File: src/rtl/proc3_param_if.sv
// Unified instruction/data memory bus for proc3_param: req/ack handshake,
// one transfer in flight, read data valid in the ack cycle.
interface proc3_param_if #(
  parameter int unsigned DATA_W = 16,
  parameter int unsigned ADDR_W = 16
);
  logic              mem_req;
  logic              mem_we;
  logic [ADDR_W-1:0] mem_addr;
  logic [DATA_W-1:0] mem_wdata;
  logic [DATA_W-1:0] mem_rdata;
  logic              mem_ack;

  modport master (
    output mem_req,
    output mem_we,
    output mem_addr,
    output mem_wdata,
    input  mem_rdata,
    input  mem_ack
  );

  modport slave (
    input  mem_req,
    input  mem_we,
    input  mem_addr,
    input  mem_wdata,
    output mem_rdata,
    output mem_ack
  );
endinterface

File: src/rtl/proc3_param.sv
// Parametrised multicycle processor: r0-r6 general purpose, r7 is the PC,
// N/Z/C flags, one unified memory behind a req/ack handshake.
module proc3_param #(
  parameter int unsigned DATA_W   = 16,
  parameter int unsigned ADDR_W   = 16,
  parameter int unsigned RESET_PC = 0
) (
  input  logic              Clock,
  input  logic              Resetn,
  input  logic              Run,
  output logic              Done,
  proc3_param_if.master     mem,
  input  logic [2:0]        dbg_sel,
  output logic [DATA_W-1:0] dbg_data,
  output logic [2:0]        flags
);

  if (DATA_W < 16) begin : g_bad_data_w
    $error("proc3_param: DATA_W must be >= 16");
  end

  localparam int unsigned ExtW = (ADDR_W > DATA_W) ? ADDR_W : DATA_W;

  localparam logic [2:0] OpMv  = 3'b000;
  localparam logic [2:0] OpMvt = 3'b001;  // also branches when IR[12]=0
  localparam logic [2:0] OpAdd = 3'b010;
  localparam logic [2:0] OpSub = 3'b011;
  localparam logic [2:0] OpLd  = 3'b100;
  localparam logic [2:0] OpSt  = 3'b101;
  localparam logic [2:0] OpAnd = 3'b110;
  localparam logic [2:0] OpCmp = 3'b111;

  typedef enum logic [1:0] {StIdle, StFetch, StExec, StMem} state_e;

  state_e            state_q, state_d;
  logic [DATA_W-1:0] regs_q [7];
  logic [DATA_W-1:0] regs_d [7];
  logic [DATA_W-1:0] pc_q, pc_d;
  logic [15:0]       ir_q, ir_d;
  logic [2:0]        flags_q, flags_d;

  logic [DATA_W-1:0] rf_view [8];
  logic [2:0]        op, rx, ry;
  logic              imm_sel;
  logic [DATA_W-1:0] imm, rx_val, ry_val, operand, mvt_val, and_res;
  logic [DATA_W:0]   add_res, sub_res;
  logic              taken;
  logic              wr_en;
  logic [DATA_W-1:0] wr_val;
  logic [DATA_W-1:0] addr_src;
  logic [ExtW-1:0]   addr_ext;

  always_comb begin
    for (int i = 0; i < 7; i++) rf_view[i] = regs_q[i];
    rf_view[7] = pc_q;
  end

  assign op      = ir_q[15:13];
  assign imm_sel = ir_q[12];
  assign rx      = ir_q[11:9];
  assign ry      = ir_q[2:0];
  assign imm     = DATA_W'($signed(ir_q[8:0]));
  assign mvt_val = DATA_W'({ir_q[7:0], 8'h00});
  assign rx_val  = rf_view[rx];
  assign ry_val  = rf_view[ry];
  assign operand = imm_sel ? imm : ry_val;
  assign add_res = {1'b0, rx_val} + {1'b0, operand};
  assign sub_res = {1'b0, rx_val} - {1'b0, operand};
  assign and_res = rx_val & operand;

  assign dbg_data = rf_view[dbg_sel];
  assign flags    = flags_q;

  // Branch condition lives in the rX field; flags_q is {N,Z,C}.
  always_comb begin
    taken = 1'b0;
    unique case (rx)
      3'b000:  taken = 1'b1;
      3'b001:  taken = flags_q[1];
      3'b010:  taken = ~flags_q[1];
      3'b011:  taken = ~flags_q[0];
      3'b100:  taken = flags_q[0];
      3'b101:  taken = ~flags_q[2];
      3'b110:  taken = flags_q[2];
      3'b111:  taken = 1'b1;
      default: taken = 1'b0;
    endcase
  end

  always_comb begin
    state_d       = state_q;
    regs_d        = regs_q;
    pc_d          = pc_q;
    ir_d          = ir_q;
    flags_d       = flags_q;
    Done          = 1'b0;
    mem.mem_req   = 1'b0;
    mem.mem_we    = 1'b0;
    mem.mem_wdata = '0;
    addr_src      = '0;
    wr_en         = 1'b0;
    wr_val        = '0;

    unique case (state_q)
      StIdle: begin
        if (Run) state_d = StFetch;
      end
      StFetch: begin
        mem.mem_req = 1'b1;
        addr_src    = pc_q;
        if (mem.mem_ack) begin
          ir_d    = mem.mem_rdata[15:0];
          pc_d    = pc_q + DATA_W'(1);
          state_d = StExec;
        end
      end
      StExec: begin
        if (op == OpLd || op == OpSt) begin
          state_d = StMem;
        end else begin
          Done    = 1'b1;
          state_d = Run ? StFetch : StIdle;
        end
        unique case (op)
          OpMv: begin
            wr_en  = 1'b1;
            wr_val = operand;
          end
          OpMvt: begin
            if (imm_sel) begin
              wr_en  = 1'b1;
              wr_val = mvt_val;
            end else if (taken) begin
              // bl links the already-incremented PC into r6
              if (rx == 3'b111) regs_d[6] = pc_q;
              pc_d = pc_q + imm;
            end
          end
          OpAdd: begin
            wr_en   = 1'b1;
            wr_val  = add_res[DATA_W-1:0];
            flags_d = {add_res[DATA_W-1], add_res[DATA_W-1:0] == '0, add_res[DATA_W]};
          end
          OpSub, OpCmp: begin
            wr_en   = (op == OpSub);
            wr_val  = sub_res[DATA_W-1:0];
            flags_d = {sub_res[DATA_W-1], sub_res[DATA_W-1:0] == '0, ~sub_res[DATA_W]};
          end
          OpAnd: begin
            wr_en   = 1'b1;
            wr_val  = and_res;
            flags_d = {and_res[DATA_W-1], and_res == '0, flags_q[0]};
          end
          OpLd, OpSt: ;
          default: ;
        endcase
      end
      StMem: begin
        mem.mem_req   = 1'b1;
        mem.mem_we    = (op == OpSt);
        mem.mem_wdata = rx_val;
        addr_src      = ry_val;
        if (mem.mem_ack) begin
          wr_en   = (op == OpLd);
          wr_val  = mem.mem_rdata;
          Done    = 1'b1;
          state_d = Run ? StFetch : StIdle;
        end
      end
      default: state_d = StIdle;
    endcase

    // r7 writes land in the PC, which makes mv r7,rY a jump
    for (int i = 0; i < 7; i++) begin
      if (wr_en && rx == 3'(i)) regs_d[i] = wr_val;
    end
    if (wr_en && rx == 3'd7) pc_d = wr_val;
  end

  assign addr_ext     = ExtW'(addr_src);
  assign mem.mem_addr = addr_ext[ADDR_W-1:0];

  always_ff @(posedge Clock or negedge Resetn) begin
    if (!Resetn) begin
      state_q <= StIdle;
      for (int i = 0; i < 7; i++) regs_q[i] <= '0;
      pc_q    <= DATA_W'(RESET_PC);
      ir_q    <= '0;
      flags_q <= '0;
    end else begin
      state_q <= state_d;
      regs_q  <= regs_d;
      pc_q    <= pc_d;
      ir_q    <= ir_d;
      flags_q <= flags_d;
    end
  end

endmodule

File: src/flat_wrapper.sv
// flat-port wrapper written by rule: the top's interface ports become plain ports
module proc3_param_flat 
#(
  parameter int unsigned DATA_W   = 16,
  parameter int unsigned ADDR_W   = 16,
  parameter int unsigned RESET_PC = 0
)
  (Clock, Resetn, Run, Done, dbg_sel, dbg_data, flags, mem_mem_req, mem_mem_we, mem_mem_addr, mem_mem_wdata, mem_mem_rdata, mem_mem_ack);
  proc3_param_if #(.DATA_W(DATA_W), .ADDR_W(ADDR_W)) mem_i ();
  input  logic Clock;
  input  logic Resetn;
  input  logic Run;
  output logic Done;
  input  logic [2:0] dbg_sel;
  output logic [DATA_W-1:0] dbg_data;
  output logic [2:0] flags;
  output wire logic [$bits(mem_i.mem_req)-1:0] mem_mem_req;
  output wire logic [$bits(mem_i.mem_we)-1:0] mem_mem_we;
  output wire logic [$bits(mem_i.mem_addr)-1:0] mem_mem_addr;
  output wire logic [$bits(mem_i.mem_wdata)-1:0] mem_mem_wdata;
  input wire logic [$bits(mem_i.mem_rdata)-1:0] mem_mem_rdata;
  input wire logic [$bits(mem_i.mem_ack)-1:0] mem_mem_ack;
  assign mem_mem_req = mem_i.mem_req;
  assign mem_mem_we = mem_i.mem_we;
  assign mem_mem_addr = mem_i.mem_addr;
  assign mem_mem_wdata = mem_i.mem_wdata;
  assign mem_i.mem_rdata = mem_mem_rdata;
  assign mem_i.mem_ack = mem_mem_ack;
  proc3_param #(.DATA_W(DATA_W), .ADDR_W(ADDR_W), .RESET_PC(RESET_PC)) u_core (.Clock(Clock), .Resetn(Resetn), .Run(Run), .Done(Done), .mem(mem_i), .dbg_sel(dbg_sel), .dbg_data(dbg_data), .flags(flags));
endmodule
File: config.mk
export PLATFORM = ihp-sg13g2
export DESIGN_NAME = proc3_param_flat
export DESIGN_NICKNAME = d
export VERILOG_FILES = /design/src/rtl/proc3_param_if.sv /design/src/rtl/proc3_param.sv /design/src/flat_wrapper.sv
export SDC_FILE = /design/constraint.sdc
export NUM_CORES = 1
export LEC_CHECK = 0
export BUFFER_PORTS_ARGS = -buffer_cell sg13g2_buf_2
export CORE_ASPECT_RATIO = 1.5
export CORE_UTILIZATION = 57
export DETAILED_ROUTE_END_ITERATION = 8
export PLACE_DENSITY = 0.79
export REMOVE_ABC_BUFFERS = 1
export SETUP_SLACK_MARGIN = 0.3
export SYNTH_ARGS = -nofsm -noshare
export SYNTH_HDL_FRONTEND = slang
export SYNTH_SLANG_ARGS = --single-unit
File: constraint.sdc
create_clock -name Clock -period 2.63 [get_ports Clock]
set_input_delay 0.6575 -clock Clock [delete_from_list [all_inputs] [get_ports Clock]]
set_output_delay 0.6575 -clock Clock [all_outputs]
set_load 0.01 [all_outputs]
==> metrics.yaml, run 1 <==
clock_tree:
  root_buffer: "buf_8"
  cts.sinks: 149
  cts_tree: "done"
  cts-htree-levels: 5
  cts.clk_slew.worst_paths_ns: 0.03
  clkLatencyLatePin_ns: 0.38
  numCtsBuffers: 49
  clockBufferDepth: 3
timing:
  drv_fanout: 1
  slew_headroom_pct: 83.8
  rsz0062_at_grt: "yes"
  slew_viol_final: 0
  clock_skew_ns: 0.00905
  setup_viol: 92
  worst_slew_pin_slew_ns: 0.406
  hold_viol: 0
  fmax_ghz: 0.347
  fin_crit_sh_pct: 109
  worst_slack_ns: -0.249
  post-route-min-period_ns: 2.88
detailed_routing:
  vias: 15300
  drc: 0
  dr.pass1.iters: 5
  drt_wl_total_mm: 74.7
  drt_iter0_markers: 1998
  ant_nets: 0
  wl_metal4_mm: 14.0
  drt-wirelength-per-cell_um: 39.0
  wl_metal3_mm: 27.8
  detail_route.vias_per_cell: 8.00
  wl_metal2_mm: 32.8
pwr:
  p_int_mw: 11.9
  switchingPower_mw: 7.80
  p_comb_share_pct: 61.1
  p_clk_share_pct: 13.7
  p_leak_nw: 1000
  powerDensity_nw_per_um2: 676
  p_seq_share_pct: 25.2
  ir_drop_mv: 13.7
  swShare_pct: 39.6
  power_mw: 19.7
finish:
  final_common_cell: "buf_1"
  fillers: 1582
  finalInstanceArea_um2: 29100
  area_delta_synth_final_pct: 23.6
  drive_gt1_share_pct: 18.2
  finalNetCount: 1931
  antenna_cells: 0
  layout_common_cells: "buf_1, o21ai_1, nand2_1, buf_2"
placed_design:
  placed_area_um2: 25500
  port_buffers: 76
  dp_hpwl_mm: 48.7
  pre_cts_ws_ns: -0.264
  gp_congestion: 0.539
worst_setup_path:
  crit_slowest_cell: "mux4_1"
  path_class: "flop to flop"
  arrival_ns: 3.10
  slowest_delay_ns: 0.22
  required_ns: 2.85
  critical_path.most_common_cell: "buf_1"
  critPathLaunchType: "flop"
  crit_path_end_kind: "flop"
  rr_worst_depth: 28
  cp_max_fo: 8
floorplan:
  die-area_um2: 57000
  die_w_um: 201
  row_count: 65
  nWellTaps: 0
  io_pins: 77
  die_h_um: 284
  core-area_um2: 40700
  initial_core_util_pct: 57.9
job:
  drv_cap: 0
logic_synthesis:
  synth_cells: 1495
  yosys.cell_types.count: 37
  yosysWarnings: 1
  netlist_area_um2: 23500
  synth_seq_area_share_pct: 31.0
  avgSynthCellArea_um2: 15.7
  synth-seq-cells: 149
  synthFlopType: "dfrbpq_1"
global_route:
  grt_pass1_wl_mm: 97.8
  grt_usage_pct: 15.1
  antenna_found_initial: 0
  grt_max_degree: 17
  grt_overflow: 0
  grt_pass1_vias: 12900
hold_path:
  hold_depth: 2
  hold_path_class: "flop to flop"
outcome:
  violations: "max-fanout violations, negative setup slack"
  outcome: "complete, but fails checks"
==> critical path, delay by kind of cell (launching register included) <==
| family | cells | cell delay, ns |
|---|---|---|
| flops | 1 | 0.19 |
| compound gates | 5 | 0.55 |
| mux | 2 | 0.35 |
| buf+inv | 21 | 1.63 |
==> power by group through the flow <==
| stage | registers [mW] | clock network, mW | logic, mW |
|---|---|---|---|
| floorplan | 5.04 | 0 | 5.95 |
| global placement | 4.80 | 0 | 9.44 |
| detailed placement | 4.85 | 0 | 9.70 |
| CTS | 4.86 | 2.64 | 10.3 |
| global route | 5.01 | 2.78 | 12.6 |
| finish | 4.96 | 2.70 | 12.0 |
==> logic make-up (layout without fill, tap and decap cells) <==
kind of cell / count (synthesis) / in the layout / synth area share [%]
multiplexers: 235 / 235 / 25.3
XOR/XNOR: 46 / 46 / 2.84
flip-flops: 149 / 149 / 31.0
AND/OR/NAND/NOR: 456 / 456 / 16.1
AO/OA/AOI/OAI: 362 / 362 / 15.4
buffers and inverters: 247 / 669 / 9.34
==> synthesized netlist by cell type, types with 2 or more instances <==
master      n  area share (%)
a21o_1     16            0.86
a21oi_1    69             2.7
a21oi_2     5            0.31
a221oi_1   24             1.5
a22oi_1    65             3.0
and2_1     46             1.8
and3_1      4            0.22
buf_1     145             4.5
buf_16      4            0.77
buf_2      33             1.3
buf_4      12            0.74
buf_8      11             1.1
dfrbpq_1  149              31
inv_1      41            0.95
mux2_1    150              12
mux4_1     85              14
nand2_1   165             5.1
nand2b_1   21            0.81
nand3_1    33             1.3
nand3b_1    5            0.27
nand4_1    10            0.46
nor2_1     92             2.8
nor2b_1    18            0.69
nor3_1     28             1.1
nor4_1     10            0.46
o21ai_1   183             7.1
or2_1      13            0.50
or3_1       4            0.22
or4_1       2            0.12
xnor2_1    37             2.3
xor2_1      9            0.56
==> sequential cells by signal, summed over array words and instances, names as in the netlist <==
register,count
u_core.pc_q,16
u_core.state_q,2
u_core.ir_q,16
u_core.regs_q,112
u_core.flags,3
==> metrics by stage <==
stage	util, %	cells	setup TNS [ns]	hold WS, ns
floorplan	-	1290	-96.16	0.281
global placement	62.6	1745	-2.36	0.292
detailed placement	62.6	1745	-6.77	0.306
CTS	68.2	1850	-0.298	0.316
global route	71.5	1917	-23.90	0.344
finish	71.5	1917	-12.50	0.319
==> metal layers <==
| metal | up-vias | GRT usage, % | part of all wire (%) |
|---|---|---|---|
| Metal5 | - | 0 | 0.19 |
| Metal4 | 28 | 2.99 | 19 |
| Metal3 | 1638 | 19.8 | 37 |
| Metal2 | 7267 | 39.8 | 44 |
| Metal1 | 6398 | - | - |
==> cell type report <==
cell class / count / area [um2] / share of cell area [%]
multi-input combinational: 1099 / 14300 / 49.2
sequential: 149 / 7310 / 25.1
timing repair buffer: 567 / 5660 / 19.4
clock buffer: 49 / 1500 / 5.17
inverter: 42 / 247 / 0.848
clock inverter: 11 / 59.9 / 0.206
==> path summary, 6_finish.rpt <==
kind / start / end / slack [ns]
max: u_core.ir_q[0] / u_core.regs_q[5] / -0.25
min: u_core.regs_q[46] / u_core.regs_q[46] / 0.32
max reg2reg: u_core.ir_q[0] / u_core.regs_q[5] / -0.25
min reg2reg: u_core.regs_q[46] / u_core.regs_q[46] / 0.32
max in group asynchronous: Resetn / u_core.regs_q[29] / 1.33
min in group asynchronous: Resetn / u_core.regs_q[4] / 0.56
==> what timing repair did <==
item / in CTS / in global routing
endpoints found under the setup margin: 139 / 150
hold buffers: 0 / 0
setup buffers: 45 / 67
resized for setup: 84 / 112
pin swaps: 56 / 83
Power figures use the tool's default switching activity.
==> run 2, diff against run 1 <==
--- a/config.mk
+++ b/config.mk
@@ -6,10 +6,12 @@
 export NUM_CORES = 1
 export LEC_CHECK = 0
 export BUFFER_PORTS_ARGS = -buffer_cell sg13g2_buf_2
+export CELL_PAD_IN_SITES_DETAIL_PLACEMENT = 1
+export CELL_PAD_IN_SITES_GLOBAL_PLACEMENT = 1
 export CORE_ASPECT_RATIO = 1.5
-export CORE_UTILIZATION = 57
+export CORE_UTILIZATION = 46
 export DETAILED_ROUTE_END_ITERATION = 8
-export PLACE_DENSITY = 0.79
+export PLACE_DENSITY_LB_ADDON = 0.1
 export REMOVE_ABC_BUFFERS = 1
 export SETUP_SLACK_MARGIN = 0.3
 export SYNTH_ARGS = -nofsm -noshare
==> constraint.sdc (replaced) <==
create_clock -name Clock -period 2.63 [get_ports Clock]
set_input_delay 0.3945 -clock Clock [delete_from_list [all_inputs] [get_ports Clock]]
set_output_delay 0.3945 -clock Clock [all_outputs]
set_load 0.01 [all_outputs]
==> metrics.yaml, run 2 (synthesis gave the netlist of run 1 again) <==
outcome:
  outcome: "complete, but fails checks"
  violations: "max-fanout violations, negative setup slack"
worst_setup_path:
  slowest_delay_ns: 0.27  # +0.05 ns
  rr_worst_depth: 17  # -39%
  ff2ff_setup_slack_ns: -0.27  # -0.02 ns
  crit_chain: "buf_4 > buf_2 > mux4_1 > a221oi_1 > buf_2 > nor4_2 > nor4_2 > a22oi_1 > buf_1 > buf_2 > a21oi_2 > a21o_1 > xor2_1 > a221oi_1 > o21ai_1 > buf_2 > mux2_1"
  r2r-end: "u_core.regs_q[92]"
  critical_path.most_common_cell: "buf_2"
  arrival_ns: 3.18  # +0.08 ns
  crit_path_end_kind: "flop"
  path_class: "flop to flop"
  cp_max_fo: 7  # -1
  r2r-start: "u_core.ir_q[1]"
  crit_slowest_cell: "dfrbpq_1"
  critPathLaunchType: "flop"
  required_ns: 2.90  # +0.05 ns
floorplan:
  row_count: 72  # +11%
  core-area_um2: 50200  # +23%
  die_h_um: 312  # +9.9%
  nWellTaps: 0  # unchanged
  initial_core_util_pct: 46.9  # -11 points
  io_pins: 77  # unchanged
  die-area_um2: 68600  # +20%
  die_w_um: 220  # +9.3%
timing:
  clock_skew_ns: 0.0181  # +0.00902 ns
  tns_ns: -12.24  # +0.254 ns
  rsz0062_at_grt: "yes"
  fmax_ghz: 0.345  # -0.76%
  fin_crit_sh_pct: 110  # +0.84 points
  slew_headroom_pct: 79.2  # -4.6 points
  drv_fanout: 1  # unchanged
  hold_slack_ns: 0.214  # -0.104 ns
  slew_viol_final: 0  # unchanged
  worst_slew_pin_slew_ns: 0.523  # +0.116 ns
  setup_viol: 92  # unchanged
  worst_slack_ns: -0.271  # -0.0220 ns
  hold_viol: 0  # unchanged
  post-route-min-period_ns: 2.90  # +0.0220 ns
hold_path:
  hold_path_class: "input port to flop"
  hold_start: "mem_mem_rdata[14]"
  hold_depth: 2  # unchanged
  whs_endpoint: "u_core.ir_q[14]"
job:
  drv_cap: 0  # unchanged
detailed_routing:
  drt_iter0_markers: 1106  # -45%
  drt_wl_total_mm: 70.5  # -5.7%
  ant_nets: 0  # unchanged
  vias: 13300  # -13%
  dr.pass1.iters: 4  # -1
  drc: 0  # unchanged
  detail_route.vias_per_cell: 6.94  # -13%
  drt-wirelength-per-cell_um: 36.7  # -5.7%
clock_tree:
  clkLatencyLatePin_ns: 0.39  # about the same
  numCtsBuffers: 49  # unchanged
  ctsHoldBuffers: 0  # unchanged
  root_buffer: "buf_8"
  cts-htree-levels: 5  # unchanged
  cts_tree: "done"
  clockBufferDepth: 3  # unchanged
  cts.clk_slew.worst_paths_ns: 0.03  # about the same
  cts.sinks: 149  # unchanged
finish:
  largest_reg_flops: 112  # unchanged
  final_common_cell: "buf_1"
  fillers: 3393  # +110%
  regArea_um2: 7310  # unchanged
  largest_register: "u_core.regs_q"
  multiInputGateArea_um2: 14200  # -0.68%
  antenna_cells: 0  # unchanged
  largestRegisters: "u_core.regs_q (112), u_core.ir_q (16), u_core.pc_q (16)"
  finalNetCount: 1932  # +0.052%
  drive_gt1_share_pct: 16.5  # -1.7 points
  area_delta_synth_final_pct: 21.2
  layout_common_cells: "buf_1, o21ai_1, nand2_1, buf_2, mux2_1"
global_route:
  grt_max_degree: 17  # unchanged
  antenna_found_initial: 0  # unchanged
  grt_pass1_vias: 13300  # +3.0%
  grt_overflow: 0  # unchanged
  grt_usage_pct: 13.5  # -1.6 points
  grt_pass1_wl_mm: 104  # +5.9%
placed_design:
  gp_congestion: 0.519  # -3.6%
  port_buffers: 76  # unchanged
  dp_hpwl_mm: 55.4  # +14%
  pre_cts_ws_ns: -0.671  # -0.407 ns
pwr:
  powerDensity_nw_per_um2: 669  # -1.1%
  ir_drop_mv: 13.2  # -3.6%
  p_leak_nw: 1350  # +35%
[run 2: changes by cell type in the layout (fill, tap and decap cells not counted), sizes merged]
cell | before | now
buf | 616 | 617
[run 2: worst max path at each step]
stage,endpoint,slack (ns),from,depth (start not counted)
CTS,u_core.regs_q[43],-0.17,u_core.ir_q[0],20
global route,u_core.flags[0],-0.37,u_core.ir_q[0],25
global placement,u_core.flags[1],-0.47,u_core.ir_q[11],17
detailed placement,u_core.flags[1],-0.67,u_core.ir_q[0],20
finish,u_core.regs_q[92],-0.27,u_core.ir_q[1],17
floorplan,u_core.pc_q[13],-1.20,u_core.ir_q[2],14
[run 2: what timing repair did]
action,CTS,global route
resized for setup,60,55
setup buffers,59,29
endpoints found under the hold margin,0,0
pin swaps,50,59
endpoints found under the setup margin,137,136
[run 2: final cells by class]
| cell class | instances | area share, % |
|---|---|---|
| Multi-Input combinational cell | 1099 | 49.9 |
| Sequential cell | 149 | 25.6 |
| Timing Repair Buffer | 568 | 18.2 |
| Clock buffer | 49 | 5.27 |
| Inverter | 42 | 0.820 |
| Clock inverter | 11 | 0.210 |
[run 2: metal layers]
metal	vias to the layer above	wire (um)	track usage, %
Metal5	-	50	0
Metal4	4	4290	0.764
Metal3	477	28600	19.4
Metal2	6443	37600	35.5
Metal1	6386	-	-
[run 2: power by group]
| group | internal [mW] | switching, mW |
|---|---|---|
| clock | 1.82 | 0.884 |
| combinational | 5.62 | 5.95 |
| sequential | 4.22 | 0.602 |
| total | 11.7 | 7.43 |
[run 2: critical path: cells and delay by family, from the launching register on]
kind	cells	cell delay, ns
compound gates	6	0.98
buf+inv	6	0.81
mux	2	0.38
flops	1	0.27
simple gates	2	0.27
xor+xnor	1	0.09
[run 2: per-stage QoR]
stage	total power, mW	cells	util, %	cell area (um2)
2_1_floorplan	11.0	1290	-	21600
3_3_place_gp	14.8	1769	51.1	25700
3_5_place_dp	15.0	1770	51.2	25700
4_1_cts	18.4	1889	55.9	28000
5_1_grt	20.2	1918	56.9	28500
6_report	19.1	1918	56.9	28500
==> run 3, diff against run 2 <==
==> constraint.sdc (replaced) <==
create_clock -name Clock -period 2.63 [get_ports Clock]
set_input_delay 0.526 -clock Clock [delete_from_list [all_inputs] [get_ports Clock]]
set_output_delay 0.526 -clock Clock [all_outputs]
set_load 0.01 [all_outputs]
==> metrics.yaml, run 3 (synthesis gave the netlist of run 1 again) <==
timing:
  drv_fanout: 1  # unchanged
  worst_slack_ns: -0.232  # +0.0388 ns
  setup_viol: 83  # -9.8%
  post-route-min-period_ns: 2.86  # -0.0388 ns
  fin_crit_sh_pct: 109  # -1.5 points
  tns_ns: -11.25  # +0.995 ns
  clock_skew_ns: 0.0158  # -0.00228 ns
  slew_headroom_pct: 77.6  # -1.5 points
  fmax_ghz: 0.349  # +1.4%
  slew_viol_final: 0  # unchanged
  worst_slew_pin_slew_ns: 0.561  # +0.0381 ns
  hold_viol: 0  # unchanged
  rsz0062_at_grt: "yes"
pwr:
  ir_drop_mv: 21.8  # +65%
  powerDensity_nw_per_um2: 665  # -0.63%
  swShare_pct: 39.0  # about the same
  p_clk_share_pct: 13.9  # -0.3 points
  p_int_mw: 11.7  # +0.35%
  switchingPower_mw: 7.47  # +0.50%
  power_mw: 19.2  # +0.41%
  p_seq_share_pct: 25.3  # about the same
  p_comb_share_pct: 60.8  # +0.2 points
  p_leak_nw: 1330  # -1.5%
floorplan:
  core-area_um2: 50200  # unchanged
  initial_core_util_pct: 46.9  # unchanged
  io_pins: 77  # unchanged
  die_h_um: 312  # unchanged
  die-area_um2: 68600  # unchanged
  die_w_um: 220  # unchanged
  nWellTaps: 0  # unchanged
  row_count: 72  # unchanged
job:
  drv_cap: 0  # unchanged
hold_path:
  hold_path_class: "flop to flop"
worst_setup_path:
  crit_path_end_kind: "flop"
  crit_chain: "buf_8 > buf_16 > mux2_1 > mux4_1 > mux2_1 > buf_2 > a22oi_1 > nand4_1 > and3_2 > a21o_1 > xnor2_1 > buf_4 > or4_1 > nor3_2 > nand3_1 > nor4_2 > a221oi_1 > a22oi_1"
  critPathLaunchType: "flop"
  required_ns: 2.89  # about the same
  crit_slowest_cell: "mux4_1"
  arrival_ns: 3.12  # -0.06 ns
  cp_max_fo: 5  # -2
  slowest_delay_ns: 0.26  # about the same
  path_class: "flop to flop"
finish:
  drive_gt1_share_pct: 18.2  # +1.7 points
  area_delta_synth_final_pct: 22.5
  finalInstanceArea_um2: 28800  # +1.0%
  largest_register: "u_core.regs_q"
  finalNetCount: 1934  # +0.10%
  layout_common_cells: "buf_1, o21ai_1, buf_2, nand2_1, mux2_1"
  largest_reg_flops: 112  # unchanged
  final_common_cell: "buf_1"
  antenna_cells: 0  # unchanged
  largestRegisters: "u_core.regs_q (112), u_core.ir_q (16), u_core.pc_q (16)"
detailed_routing:
  detail_route.vias_per_cell: 6.96  # +0.32%
  wl_metal4_mm: 3.82  # -11%
  drt-wirelength-per-cell_um: 37.2  # +1.3%
  drt_iter0_markers: 1151  # +4.1%
  highest_layer: "Metal4"
  vias: 13400  # +0.43%
  drt_wl_total_mm: 71.5  # +1.4%
  drc: 0  # unchanged
  wl_metal2_mm: 39.0  # +3.9%
  dr.pass1.iters: 6  # +2
  ant_nets: 0  # unchanged
  wl_metal3_mm: 28.6  # +0.21%
clock_tree:
  cts-htree-levels: 5  # unchanged
  clkLatencyLatePin_ns: 0.39  # about the same
  clockBufferDepth: 3  # unchanged
  ctsHoldBuffers: 0  # unchanged
  cts_tree: "done"
  root_buffer: "buf_8"
  numCtsBuffers: 49  # unchanged
  cts.sinks: 149  # unchanged
  cts.clk_slew.worst_paths_ns: 0.03  # about the same
placed_design:
  pre_cts_ws_ns: -0.507  # +0.164 ns
  gp_congestion: 0.515  # -0.85%
  port_buffers: 76  # unchanged
  dp_hpwl_mm: 55.6  # +0.45%
  placed_area_um2: 25700  # +0.26%
global_route:
  grt_usage_pct: 13.6  # +0.094 points
  grt_pass1_vias: 13300  # +0.33%
  grt_overflow: 0  # unchanged
  grt_pass1_wl_mm: 104  # +0.51%
  grt_max_degree: 17  # unchanged
  antenna_found_initial: 0  # unchanged
outcome:
  violations: "max-fanout violations, negative setup slack"
  outcome: "complete, but fails checks"
run 3: cell types whose count changed in the layout (fill, tap and decap cells not counted), sizes merged:
cell / delta
buf: +2
run 3: final timing paths:
check | slack (ns) | to | cells past startpoint | start
max | -0.23 | u_core.flags[1] | 18 | u_core.ir_q[0]
min | 0.31 | u_core.regs_q[54] | 2 | u_core.regs_q[54]
max reg2reg | -0.23 | u_core.flags[1] | 18 | u_core.ir_q[0]
min reg2reg | 0.31 | u_core.regs_q[54] | 2 | u_core.regs_q[54]
max in group asynchronous | 1.43 | u_core.ir_q[8] | 4 | Resetn
min in group asynchronous | 0.55 | u_core.regs_q[108] | 2 | Resetn
run 3: power by group through the flow:
stage          Sequential, mW  Clock [mW]  Combinational (mW)
6_report                 4.85        2.67                11.6
5_1_grt                  4.92        2.79                12.5
4_1_cts                  4.83        2.68                11.0
3_5_place_dp             4.84           0                10.2
3_3_place_gp             4.80           0                10.0
2_1_floorplan            5.04           0                5.95
run 3: layout make-up:
type / count / area (um2)
Fill cell: 3382 / 21300
Multi-Input combinational cell: 1099 / 14300
Sequential cell: 149 / 7310
Timing Repair Buffer: 570 / 5420
Clock buffer: 49 / 1500
Inverter: 42 / 232
Clock inverter: 11 / 59.9
run 3: layer usage:
metal | track usage, % | up-vias
Metal5 | 0 | -
Metal3 | 19.1 | 435
Metal4 | 0.801 | 0
Metal2 | 36.3 | 6534
Metal1 | - | 6398
run 3: repair_timing:
action | CTS | global route
setup endpoints to repair | 137 | 140
pin swaps | 85 | 56
resized for setup | 90 | 66
setup buffers | 63 | 20
hold endpoints to repair | 0 | 0
run 3: stage by stage:
step,std cells,hold WS (ns),utilization (%)
global route,1920,0.314,57.5
floorplan,1290,0.281,-
CTS,1900,0.312,56.4
global placement,1777,0.294,51.3
finish,1920,0.314,57.5
detailed placement,1777,0.304,51.3
run 3: critical path, delay by kind of cell (launching register included):
| kind | cells | cell delay (ns) |
|---|---|---|
| and+or+nand+nor | 6 | 0.97 |
| muxes | 3 | 0.58 |
| AOI/OAI and AO/OA | 4 | 0.47 |
| buffers and inverters | 4 | 0.39 |
| DFF | 1 | 0.25 |
| xor gates and xnor gates | 1 | 0.10 |
